===== src/rtl/poly_product_reducer.sv =====
// Back end of the Karatsuba multiplier: folds a (2D-1)-term double-width product
// modulo (x^D + 1) and Q, then streams the D ring coefficients over valid/ready.
module poly_product_reducer #(
    parameter int N = 2,
    parameter int D = 4,
    parameter int Q = 3
) (
    input  logic                             clk,
    input  logic                             rst_n,
    input  logic                             in_valid,
    output logic                             in_ready,
    input  logic [(2*D-1)*2*N-1:0]           in_p,
    output logic                             out_valid,
    input  logic                             out_ready,
    output logic [N-1:0]                     out_coef,
    output logic [(($clog2(D) < 1) ? 1 : $clog2(D))-1:0] out_idx,
    output logic                             out_last
);

    localparam int CW = 2 * N;
    localparam int PW = (2 * D - 1) * CW;
    localparam int IW = ($clog2(D) < 1) ? 1 : $clog2(D);
    localparam logic [IW-1:0] LAST_IDX = IW'(D - 1);

    typedef enum logic [0:0] {
        IDLE = 1'b0,
        SEND = 1'b1
    } state_t;

    state_t          state_r;
    state_t          state_nx_s;
    logic [IW-1:0]   idx_r;
    logic [IW-1:0]   idx_nx_s;
    logic [PW-1:0]   buf_r;
    logic [PW-1:0]   src_s;
    logic            load_s;
    logic [N-1:0]    coef_r;
    logic [N-1:0]    coef_nx_s;
    logic            last_r;
    logic            last_nx_s;
    logic            in_ready_r;
    logic            out_valid_r;

    // Ring coefficient idx: p[idx] - p[idx+D] folded into 0..Q-1; the top index has no wrap partner.
    function automatic logic [N-1:0] reduce_coef(input logic [PW-1:0] p, input logic [IW-1:0] idx);
        logic [CW-1:0] lo;
        logic [CW-1:0] hi;
        logic [N-1:0]  lo_m;
        logic [N-1:0]  hi_m;
        logic [N:0]    lo_e;
        logic [N:0]    hi_e;
        logic [N:0]    diff;
        lo = CW'(p >> (CW * int'(idx)));
        if (idx != LAST_IDX) begin
            hi = CW'(p >> (CW * (int'(idx) + D)));
        end else begin
            hi = '0;
        end
        lo_m = N'(lo % CW'(Q));
        hi_m = N'(hi % CW'(Q));
        lo_e = {1'b0, lo_m};
        hi_e = {1'b0, hi_m};
        if (lo_e >= hi_e) begin
            diff = lo_e - hi_e;
        end else begin
            diff = lo_e + (N+1)'(Q) - hi_e;
        end
        return N'(diff);
    endfunction

    // Next-state and coefficient selection; the output register is loaded with the coefficient for the next index.
    always_comb begin
        state_nx_s = state_r;
        idx_nx_s   = idx_r;
        load_s     = 1'b0;
        case (state_r)
            IDLE: begin
                if (in_valid) begin
                    state_nx_s = SEND;
                    idx_nx_s   = '0;
                    load_s     = 1'b1;
                end else begin
                    state_nx_s = IDLE;
                end
            end
            SEND: begin
                if (out_ready) begin
                    if (idx_r == LAST_IDX) begin
                        state_nx_s = IDLE;
                        idx_nx_s   = '0;
                    end else begin
                        idx_nx_s = idx_r + 1'b1;
                    end
                end else begin
                    state_nx_s = SEND;
                end
            end
            default: begin
                state_nx_s = IDLE;
                idx_nx_s   = '0;
            end
        endcase
        if (load_s) begin
            src_s = in_p;
        end else begin
            src_s = buf_r;
        end
        coef_nx_s = reduce_coef(src_s, idx_nx_s);
        last_nx_s = (state_nx_s == SEND) && (idx_nx_s == LAST_IDX);
    end

    // State, product buffer and registered handshake/coefficient outputs.
    always_ff @(posedge clk or negedge rst_n) begin
        if (!rst_n) begin
            state_r     <= IDLE;
            idx_r       <= '0;
            buf_r       <= '0;
            coef_r      <= '0;
            last_r      <= 1'b0;
            in_ready_r  <= 1'b1;
            out_valid_r <= 1'b0;
        end else begin
            state_r     <= state_nx_s;
            idx_r       <= idx_nx_s;
            coef_r      <= coef_nx_s;
            last_r      <= last_nx_s;
            in_ready_r  <= (state_nx_s == IDLE);
            out_valid_r <= (state_nx_s == SEND);
            if (load_s) begin
                buf_r <= in_p;
            end else begin
                buf_r <= buf_r;
            end
        end
    end

    assign in_ready  = in_ready_r;
    assign out_valid = out_valid_r;
    assign out_coef  = coef_r;
    assign out_idx   = idx_r;
    assign out_last  = last_r;

    poly_product_reducer_checker #(
        .N  (N),
        .Q  (Q),
        .IW (IW)
    ) u_checker (
        .clk       (clk),
        .rst_n     (rst_n),
        .in_ready  (in_ready),
        .out_valid (out_valid),
        .out_ready (out_ready),
        .out_coef  (out_coef),
        .out_idx   (out_idx),
        .out_last  (out_last)
    );

endmodule

// Protocol properties of the reducer output stream.
module poly_product_reducer_checker #(
    parameter int N  = 2,
    parameter int Q  = 3,
    parameter int IW = 2
) (
    input logic          clk,
    input logic          rst_n,
    input logic          in_ready,
    input logic          out_valid,
    input logic          out_ready,
    input logic [N-1:0]  out_coef,
    input logic [IW-1:0] out_idx,
    input logic          out_last
);

    a_exclusive_handshake: assert property (@(posedge clk) disable iff (!rst_n)
        !(in_ready && out_valid));

    a_coef_in_range: assert property (@(posedge clk) disable iff (!rst_n)
        out_valid |-> (int'(out_coef) < Q));

    a_stall_stable: assert property (@(posedge clk) disable iff (!rst_n)
        (out_valid && !out_ready) |=> (out_valid && $stable(out_coef) && $stable(out_idx) && $stable(out_last)));

endmodule


===== config.mk =====
export PLATFORM = asap7
export DESIGN_NAME = poly_product_reducer
export DESIGN_NICKNAME = d
export VERILOG_FILES = /design/src/rtl/poly_product_reducer.sv
export SDC_FILE = /design/constraint.sdc
export NUM_CORES = 1
export LEC_CHECK = 0
export BUFFER_PORTS_ARGS = -buffer_cell BUFx2_ASAP7_75t_R
export CAP_MARGIN = 25
export CORE_UTILIZATION = 52
export CORNER = BC
export DETAILED_ROUTE_END_ITERATION = 12
export GPL_ROUTABILITY_DRIVEN = 0
export GPL_TIMING_DRIVEN = 1
export PLACE_DENSITY_LB_ADDON = 0.3
export RECOVER_POWER = 100
export SETUP_SLACK_MARGIN = 5.0
export SLEW_MARGIN = 20
export SYNTH_ARGS = -nofsm -noshare
export SYNTH_HDL_FRONTEND = slang
export SYNTH_SLANG_ARGS = --single-unit

===== constraint.sdc =====
# times in ps, capacitances in fF
create_clock -name clk -period 320 [get_ports clk]
set_input_delay 32 -clock clk [delete_from_list [all_inputs] [get_ports clk]]
set_output_delay 32 -clock clk [all_outputs]
set_load 0.5 [all_outputs]

==> results of run 1 <==
## cell usage after synthesis, types with 2 or more instances
cell type and number:
DFFASRHQNx1_ASAP7_75t_R 35, NAND2x1_ASAP7_75t_R 29, OA21x2_ASAP7_75t_R 27, OR3x1_ASAP7_75t_R 22, INVx1_ASAP7_75t_R 21, AND3x1_ASAP7_75t_R 16, OR4x1_ASAP7_75t_R 15, BUFx2_ASAP7_75t_R 11
NOR2x1_ASAP7_75t_R 11, AND2x2_ASAP7_75t_R 9, AO21x1_ASAP7_75t_R 9, AOI21x1_ASAP7_75t_R 8, AND4x1_ASAP7_75t_R 6, OA211x2_ASAP7_75t_R 5, AND5x1_ASAP7_75t_R 4, AO221x1_ASAP7_75t_R 3
AOI211x1_ASAP7_75t_R 3, BUFx3_ASAP7_75t_R 3, INVx2_ASAP7_75t_R 3, XNOR2x1_ASAP7_75t_R 3, AOI22x1_ASAP7_75t_R 2, BUFx6f_ASAP7_75t_R 2, NAND3x1_ASAP7_75t_R 2, OAI21x1_ASAP7_75t_R 2
OR2x2_ASAP7_75t_R 2, XOR2x2_ASAP7_75t_R 2
## metal layers
metal  up-vias  global-route usage  routed length, µm  share of wire
M3         176               0.207                404           0.53
M6           0                   0                  0              0
M4          33              0.0321                 72          0.095
M2        1598               0.195                252           0.33
M1        1121                   -                  -              -
M7           -                   0                  0              0
M5           0              0.0229                 29          0.038
## sequential cells by signal, summed over array words and instances (netlist names)
register and flops:
buf_r 28, out_coef 2, out_idx 2, in_ready 1, out_last 1, out_valid 1
## layout make-up
cell class | count | area [µm²]
Fill cell | 365 | 20.0
Clock buffer | 7 | 0.773
Clock inverter | 1 | 0.0729
Timing Repair Buffer | 91 | 7.90
Tap cell | 60 | 1.75
Tie cell | 35 | 1.53
Inverter | 24 | 1.11
Multi-Input combinational cell | 188 | 19.7
Sequential cell | 35 | 13.3
## path summary, 6_finish.rpt
kind	endpoint	from	slack, ps	depth (start not counted)
worst max register to register	out_coef[1]	out_idx[0]	-8	13
min in group asynchronous	buf_r[24]	rst_n	8	1
max in group asynchronous	in_ready	rst_n	262	1
worst min-delay path	buf_r[23]	in_p[23]	3	2
worst min register to register	buf_r[27]	buf_r[27]	40	1
worst max-delay path	out_coef[1]	out_idx[0]	-8	13
## per-stage QoR
| stage | area (µm²) | setup WS [ps] | hold WS (ps) | TNS, ps |
|---|---|---|---|---|
| after detailed placement | 44.2 | -18.0 | 39.6 | -19.1 |
| after global routing | 46.1 | -16.5 | 1.73 | -16.5 |
| final | 46.1 | -7.76 | 3.37 | -7.76 |
| after global placement | 44.2 | -8.94 | 39.5 | -8.94 |
| after CTS | 45.7 | -14.2 | 3.93 | -14.2 |
| after floorplan | 36.8 | -11.4 | 6.21 | -11.4 |
## worst max-delay path: cells and delay by family (launching register included)
| family | cells | cell delay (ps) |
|---|---|---|
| AOI/OAI and AO/OA | 4 | 84 |
| xor gates and xnor gates | 1 | 21 |
| adders and majority gates | 1 | 46 |
| buffers and inverters | 3 | 43 |
| DFF | 1 | 42 |
| and+or+nand+nor | 4 | 85 |
## cell families after synthesis
logic type,count (synthesis),share of synthesized area
other,1,0.00124
flip-flops,35,0.377
AND/OR/NAND/NOR,118,0.312
adder cells (fa/ha/maj),1,0.00579
buffers and inverters,40,0.0695
AO/OA/AOI/OAI,64,0.211
XOR/XNOR,5,0.0240
## repair_timing
item,4_1_cts,5_1_grt
setup buffers,5,3
pin swaps,9,5
gates resized for setup,3,4
setup endpoints to repair,2,2
==> flow_summary_export.csv, run 1 <==
group,metric,value,unit
clock_tree,worstSkewPairLatency,40,ps
synthesis,post-synth-top-area-cell,"DFFASRHQNx1_ASAP7_75t_R",
die,core_rows,30,
synthesis,ys_ff_latch,35,
critical_path,cp_data_arrival_time,364,ps
critical_path,critPathMaxStageDelay,46,ps
clock_tree,cts.sinks,35,
place,placed_cells,425,
synthesis,asyncSetResetFlopFracSynth,1.00,
critical_path,endpoint_kind,"flop",
global_route,vias_in_the_first_global_route,2787,
synthesis,ys_seq_area_frac,0.377,
sta,final.period_utilization,1.02,
clock_tree,cts_made_buffers,5,
die,chipWidth,10.2,µm
global_route,largest_net_degree_at_the_start_of_global_routing,36,
finish,design.final.nets,413,
sta,max_clock_freq,3.05,GHz
routing,drt.antenna.violating_nets,0,
synthesis,ys_warnings,1,
outcome,failed_checks,"setup timing",
synthesis,synth_top_cells_by_area,"DFFASRHQNx1_ASAP7_75t_R (38%), OA21x2_ASAP7_75t_R (7.8%), NAND2x1_ASAP7_75t_R (7.2%)",
sta,finalSetupViolCount,1,
critical_path,critPathSlowestCell,"FAx1_ASAP7_75t_R",
clock_tree,cts_root_buffer,"BUFx2_ASAP7_75t_R",
global_route,grt_overflow,0,
sta,final.setup.worst_slack,-7.76,ps
outcome,outcome,"finished, violations left",
routing,drc_errors,0,
clock_tree,cts-hold-fix-buffers,0,
clock_tree,ctsLongestPathBuffers,2,
critical_path,worst-setup-path-type,"reg2reg",
routing,drt-vias-per-instance,6.64,
synthesis,syn_area_per_cell,0.133,µm²
sta,fin_worst_skew,3.57,ps
finish,layout_common_cells,"BUFx2_ASAP7_75t_R (43), BUFx3_ASAP7_75t_R (43), DFFASRHQNx1_ASAP7_75t_R (35), TIEHIx1_ASAP7_75t_R (35), NAND2x1_ASAP7_75t_R (29)",
critical_path,critical_path.most_common_cell,"AND2x2_ASAP7_75t_R",
global_route,grt_usage,0.0943,
routing,wl,758,µm
routing,drtPass1Iterations,4,
sta,relSlewSlack,0.616,
critical_path,worst_setup_path_start_kind,"flop",
synthesis,yosys.cell_types.count,35,
finish,areaGrowthSynthToFinish,30.8,%
die,floorplan.initialDensity,0.533,
synthesis,post-synth-top-area-fraction,0.377,
sta,timing_max_transition_violations_final,0,
routing,wl_per_cell,1.72,µm
die,dieArea,105,µm²
die,die_h,10.2,µm
synthesis,synthesis.instances,264,
finish,stdcell_count,441,
die,core_region_area,66.0,µm²
routing,via_count,2928,
critical_path,critical_path_cell_list,"BUFx3 -> INVx2 -> AND3x1 -> OA31x2 -> INVx3 -> OR3x1 -> AND2x2 -> XOR2x2 -> OA211x2 -> AO21x1 -> FAx1 -> AND2x2 -> AO21x2",
global_route,first_pass_grt_wire_length,1230,µm
finish,drive_gt1_frac,0.407,
critical_path,critPathRequiredTime,357,ps
die,num_io_pins,39,
place,place_hpwl,580,µm
sta,setup_repair_after_global_routing_missed_its_margin,"true",
synthesis,ys.flop_type,"DFFASRHQNx1_ASAP7_75t_R",
finish,diodes,0,
clock_tree,tritoncts,"done",
min_path,worst_hold_path_type,"in2reg",
critical_path,timing.critical_path.fanout_max,7,
sta,actual_slew_at_the_worst_max_slew_pin,123,ps
routing,drt_iter0_markers,107,
sta,post-route-min-period,328,ps
clock_tree,cts.reportedPaths.clkPinSlew,27,ps
synthesis,synth.cell_area,35.2,µm²
run,cap_violations,0,
place,numPortBuffers,38,
clock_tree,cts_max_level,2,
finish,layout.core_utilization,0.698,
sta,finalHoldViolations,0,
Power of run 1 is not shown: default switching activity piles up to over one toggle a cycle in this logic, so the estimate is an artifact.
==> inputs of run 2 (changes only) <==
--- a/config.mk
+++ b/config.mk
@@ -5,9 +5,10 @@
 export SDC_FILE = /design/constraint.sdc
 export NUM_CORES = 1
 export LEC_CHECK = 0
+export ABC_AREA = 0
 export BUFFER_PORTS_ARGS = -buffer_cell BUFx2_ASAP7_75t_R
 export CAP_MARGIN = 25
-export CORE_UTILIZATION = 52
+export CORE_UTILIZATION = 55
 export CORNER = BC
 export DETAILED_ROUTE_END_ITERATION = 12
 export GPL_ROUTABILITY_DRIVEN = 0
==> constraint.sdc (replaced) <==
# times in ps, capacitances in fF
create_clock -name clk -period 340 [get_ports clk]
set_input_delay 34 -clock clk [delete_from_list [all_inputs] [get_ports clk]]
set_output_delay 34 -clock clk [all_outputs]
set_load 0.5 [all_outputs]
==> flow_summary_export.csv, run 2 (same netlist as run 1, synthesis figures left out) <==
group,metric,value,unit
outcome,outcome,"finished clean",
critical_path,reg2reg_slack,2,ps
global_route,groute.layer.m4.usage,0.0251,
sta,fin_worst_skew,3.82,ps
finish,layout_common_cells,"BUFx2_ASAP7_75t_R (44), DFFASRHQNx1_ASAP7_75t_R (35), TIEHIx1_ASAP7_75t_R (35)",
finish,commonest_non_fill_non_tap_cell_in_the_layout,"BUFx2_ASAP7_75t_R",
routing,wl_per_cell,1.64,µm
clock_tree,tritoncts,"done",
finish,largest_register,"buf_r",
critical_path,critPathRequiredTime,375,ps
die,num_io_pins,39,
global_route,vias_in_the_first_global_route,2600,
global_route,first_pass_grt_wire_length,1140,µm
sta,post-route-min-period,338,ps
routing,drt-vias-per-instance,6.58,
die,core_rows,29,
clock_tree,cts_made_buffers,5,
sta,relSlewSlack,0.641,
place,numPortBuffers,38,
sta,actual_slew_at_the_worst_max_slew_pin,115,ps
routing,drt_iter0_markers,34,
global_route,use_m2,0.201,
finish,largest_register_ff_count,28,
finish,areaGrowthSynthToFinish,24.7,%
sta,finalHoldViolations,0,
clock_tree,cts_root_buffer,"BUFx2_ASAP7_75t_R",
routing,drtPass1Iterations,3,
global_route,grt_overflow,0,
die,dieArea,100,µm²
routing,drc_errors,0,
clock_tree,cts_max_level,2,
run,cap_violations,0,
sta,timing_max_transition_violations_final,0,
critical_path,worst-setup-path-type,"reg2reg",
clock_tree,ctsLongestPathBuffers,2,
critical_path,timing.critical_path.fanout_max,5,
sta,final.setup.tns,0,ps
die,die_h,10.0,µm
clock_tree,cts.sinks,35,
sta,finalSetupViolCount,0,
place,place_hpwl,513,µm
routing,drt.antenna.violating_nets,0,
global_route,grt_usage,0.0887,
min_path,worst_hold_path_type,"in2reg",
clock_tree,cts.reportedPaths.clkPinSlew,26,ps
sta,final.period_utilization,0.995,
global_route,largest_net_degree_at_the_start_of_global_routing,36,
critical_path,worst_setup_path_start_kind,"flop",
sta,setup_repair_after_global_routing_missed_its_margin,"true",
routing,via_count,2757,
global_route,grt.m3_usage,0.177,
critical_path,endpoint_kind,"flop",
die,floorplan.initialDensity,0.567,
global_route,busiest_layer,"M2",
finish,diodes,0,
finish,drive_gt1_frac,0.368,
sta,max_clock_freq,2.96,GHz
clock_tree,worstSkewPairLatency,39,ps
routing,wl,688,µm
die,core_region_area,62.2,µm²
critical_path,cp_data_arrival_time,374,ps
die,chipWidth,10.0,µm
finish,design.final.nets,393,
==> run 2: cell count changes in the layout (fill, tap and decap cells not counted) <==
cell,previous run,this run
AND3x1_ASAP7_75t_R,15,16
AND3x2_ASAP7_75t_R,1,0
BUFx2_ASAP7_75t_R,43,44
BUFx3_ASAP7_75t_R,43,26
BUFx4f_ASAP7_75t_R,3,1
BUFx6f_ASAP7_75t_R,7,5
NAND3x1_ASAP7_75t_R,1,2
NAND3x2_ASAP7_75t_R,1,0
==> run 2: metal layers <==
layer	routed length (µm)	vias to the layer above
M7	0	-
M6	0	0
M5	26	0
M4	75	29
M3	339	190
M2	246	1457
M1	-	1081
==> run 2: path summary, 6_finish.rpt <==
check                           start          end  depth (start not counted)
hold / removal               in_p[13]    buf_r[13]                          2
setup / recovery           out_idx[0]  out_coef[1]                         13
setup reg to reg           out_idx[0]  out_coef[1]                         13
min in group asynchronous       rst_n     buf_r[5]                          1
hold reg to reg             buf_r[27]    buf_r[27]                          1
max in group asynchronous       rst_n     in_ready                          1
==> run 2: final cells by class <==
class / instances / area [µm²]
clock buffer: 7 / 0.773
clock inverter: 1 / 0.0729
fill: 336 / 18.2
inverter: 24 / 1.11
multi-input combinational: 188 / 19.5
sequential: 35 / 13.3
tap: 58 / 1.69
tie: 35 / 1.53
timing repair buffer: 71 / 5.96
==> run 2: timing repair <==
| action | 4_1_cts | 5_1_grt |
|---|---|---|
| resized for setup | 2 | 2 |
| setup endpoints to repair | 2 | 1 |
| cloned | 1 | 0 |
| hold endpoints to repair | 0 | 0 |
| hold buffers | 0 | 0 |
| setup buffers | 9 | 5 |
| pin swaps | 21 | 17 |
==> run 2: critical path, cell delays in order, from the launching register on <==
cell and delay [ps]:
DFFASRHQNx1_ASAP7_75t_R 61, XNOR2x1_ASAP7_75t_R 29, BUFx3_ASAP7_75t_R 21, OR3x1_ASAP7_75t_R 20
OA211x2_ASAP7_75t_R 25, OA21x2_ASAP7_75t_R 14, AOI21x1_ASAP7_75t_R 15, BUFx3_ASAP7_75t_R 19
AOI21x1_ASAP7_75t_R 7, AO32x2_ASAP7_75t_R 29, AND2x4_ASAP7_75t_R 15, FAx1_ASAP7_75t_R 42
AND2x2_ASAP7_75t_R 18, AO21x2_ASAP7_75t_R 17
==> run 2: per-stage QoR <==
| step | std cells | setup slack (ps) | hold WS [ps] | util | area, µm² |
|---|---|---|---|---|---|
| detailed placement | 396 | -6.47 | 39.8 | 0.670 | 41.6 |
| CTS | 414 | 1.69 | 5.96 | 0.698 | 43.4 |
| global route | 419 | -8.98 | 3.08 | 0.707 | 43.9 |
| finish | 419 | 1.71 | 5.85 | 0.707 | 43.9 |
| floorplan | 298 | 5.43 | 8.21 | - | 36.7 |
| global placement | 396 | 1.23 | 39.7 | 0.670 | 41.6 |
Power of run 2 is left out for the same reason.
==> inputs of run 3 (changes only) <==
--- a/config.mk
+++ b/config.mk
@@ -8,7 +8,7 @@
 export ABC_AREA = 0
 export BUFFER_PORTS_ARGS = -buffer_cell BUFx2_ASAP7_75t_R
 export CAP_MARGIN = 25
-export CORE_UTILIZATION = 55
+export CORE_UTILIZATION = 50
 export CORNER = BC
 export DETAILED_ROUTE_END_ITERATION = 12
 export GPL_ROUTABILITY_DRIVEN = 0
==> flow_summary_export.csv, run 3 (same netlist as run 1, synthesis figures left out) <==
group,metric,value,unit
routing,routed-wl-m3,314,µm
clock_tree,cts_max_level,2,
global_route,vias_in_the_first_global_route,2580,
run,cap_violations,0,
finish,layout_common_cells,"BUFx2_ASAP7_75t_R (48), DFFASRHQNx1_ASAP7_75t_R (35), TIEHIx1_ASAP7_75t_R (35)",
finish,diodes,0,
critical_path,r2r-start,"out_idx[0]",
critical_path,timing.critical_path.fanout_max,5,
sta,post-route-min-period,333,ps
clock_tree,cts_root_buffer,"BUFx2_ASAP7_75t_R",
routing,drt_iter0_markers,64,
global_route,grt_overflow,0,
place,place_hpwl,521,µm
routing,drc_errors,0,
clock_tree,tritoncts,"done",
routing,wl,680,µm
routing,wl_per_cell,1.65,µm
finish,areaGrowthSynthToFinish,21.9,%
critical_path,cp_data_arrival_time,368,ps
die,core_region_area,67.4,µm²
sta,finalHoldViolations,0,
clock_tree,worstSkewPairLatency,38,ps
die,chipWidth,10.4,µm
global_route,grt_usage,0.0791,
finish,drive_gt1_frac,0.352,
die,die_h,10.4,µm
routing,m2_wirelength,256,µm
sta,setup_repair_after_global_routing_missed_its_margin,"true",
die,floorplan.initialDensity,0.523,
place,numPortBuffers,38,
clock_tree,ctsLongestPathBuffers,2,
sta,max_clock_freq,3.00,GHz
sta,fin_worst_skew,3.09,ps
finish,stdcell_area,43.0,µm²
sta,finalSetupViolCount,0,
place,postPlaceCellArea,41.7,µm²
critical_path,startpoint,"out_idx[0]",
die,num_io_pins,39,
global_route,first_pass_grt_wire_length,1140,µm
critical_path,endpoint_kind,"flop",
sta,final.period_utilization,0.979,
critical_path,critPathRequiredTime,375,ps
clock_tree,cts.reportedPaths.clkPinSlew,24,ps
sta,relSlewSlack,0.636,
finish,largest_register,"buf_r",
finish,commonest_non_fill_non_tap_cell_in_the_layout,"BUFx2_ASAP7_75t_R",
critical_path,worst-setup-path-type,"reg2reg",
sta,actual_slew_at_the_worst_max_slew_pin,116,ps
min_path,min_from,"in_p[20]",
critical_path,worst_setup_path_start_kind,"flop",
finish,largest_register_ff_count,28,
outcome,outcome,"finished clean",
die,dieArea,108,µm²
sta,timing_max_transition_violations_final,0,
routing,drtPass1Iterations,2,
clock_tree,cts_made_buffers,5,
routing,drt-vias-per-instance,6.68,
min_path,worst_hold_path_type,"in2reg",
clock_tree,cts.sinks,35,
clock_tree,cts-hold-fix-buffers,0,
routing,via_count,2751,
routing,m4_length,79,µm
finish,design.final.nets,384,
die,core_rows,30,
global_route,largest_net_degree_at_the_start_of_global_routing,36,
routing,drt.antenna.violating_nets,0,
[run 3: area by class of cell]
cell class / instances / area, µm²
inverters: 24 / 1.09
well taps: 60 / 1.75
repair buffers: 62 / 4.99
tie cells: 35 / 1.53
fillers: 374 / 24.4
multi-input cells: 188 / 19.5
clock buffers: 8 / 0.787
flip-flops and latches: 35 / 13.3
[run 3: final timing paths]
path / slack [ps] / endpoint / cells after the start
max: 7 / out_coef[1] / 14
min: 7 / buf_r[20] / 2
max reg2reg: 7 / out_coef[1] / 14
min reg2reg: 40 / buf_r[27] / 1
max in group asynchronous: 276 / in_ready / 1
min in group asynchronous: 12 / buf_r[6] / 1
[run 3: metrics by stage]
| stage | TNS [ps] | utilization | hold slack, ps | std cells | worst slack [ps] |
|---|---|---|---|---|---|
| after detailed placement | -2.21 | 0.619 | 39.9 | 399 | -2.21 |
| after floorplan | 0 | - | 8.21 | 298 | 5.43 |
| final | 0 | 0.638 | 7.04 | 412 | 7.03 |
| after global placement | 0 | 0.619 | 39.3 | 399 | 3.34 |
| after CTS | 0 | 0.637 | 6.35 | 411 | 5.79 |
| after global routing | -1.15 | 0.638 | 5.28 | 412 | -1.15 |
[run 3: what timing repair did]
action                                 4_1_cts  5_1_grt
gates resized for setup                      3        0
setup buffers                                4        1
pin swaps                                    1        8
setup endpoints to repair                    1        1
endpoints found under the hold margin        0        0
[run 3: routing by layer]
layer	vias to the layer above	part of all wire	global-route usage
M1	1066	-	-
M2	1479	0.38	0.187
M3	180	0.46	0.149
M4	26	0.12	0.0251
M5	0	0.043	0.0269
M6	0	0	0
M7	-	0	0
[run 3: critical path: stages, from the launching register on]
cell                     delay, ps
DFFASRHQNx1_ASAP7_75t_R         48
BUFx3_ASAP7_75t_R               20
XNOR2x1_ASAP7_75t_R             21
BUFx3_ASAP7_75t_R               20
OR3x1_ASAP7_75t_R               20
OA211x2_ASAP7_75t_R             26
OA21x2_ASAP7_75t_R              14
AOI21x1_ASAP7_75t_R             15
BUFx3_ASAP7_75t_R               19
AOI21x1_ASAP7_75t_R              7
AO32x2_ASAP7_75t_R              28
AND2x4_ASAP7_75t_R              15
FAx1_ASAP7_75t_R                41
AND2x2_ASAP7_75t_R              18
AO21x2_ASAP7_75t_R              17
Power of run 3 is left out for the same reason.
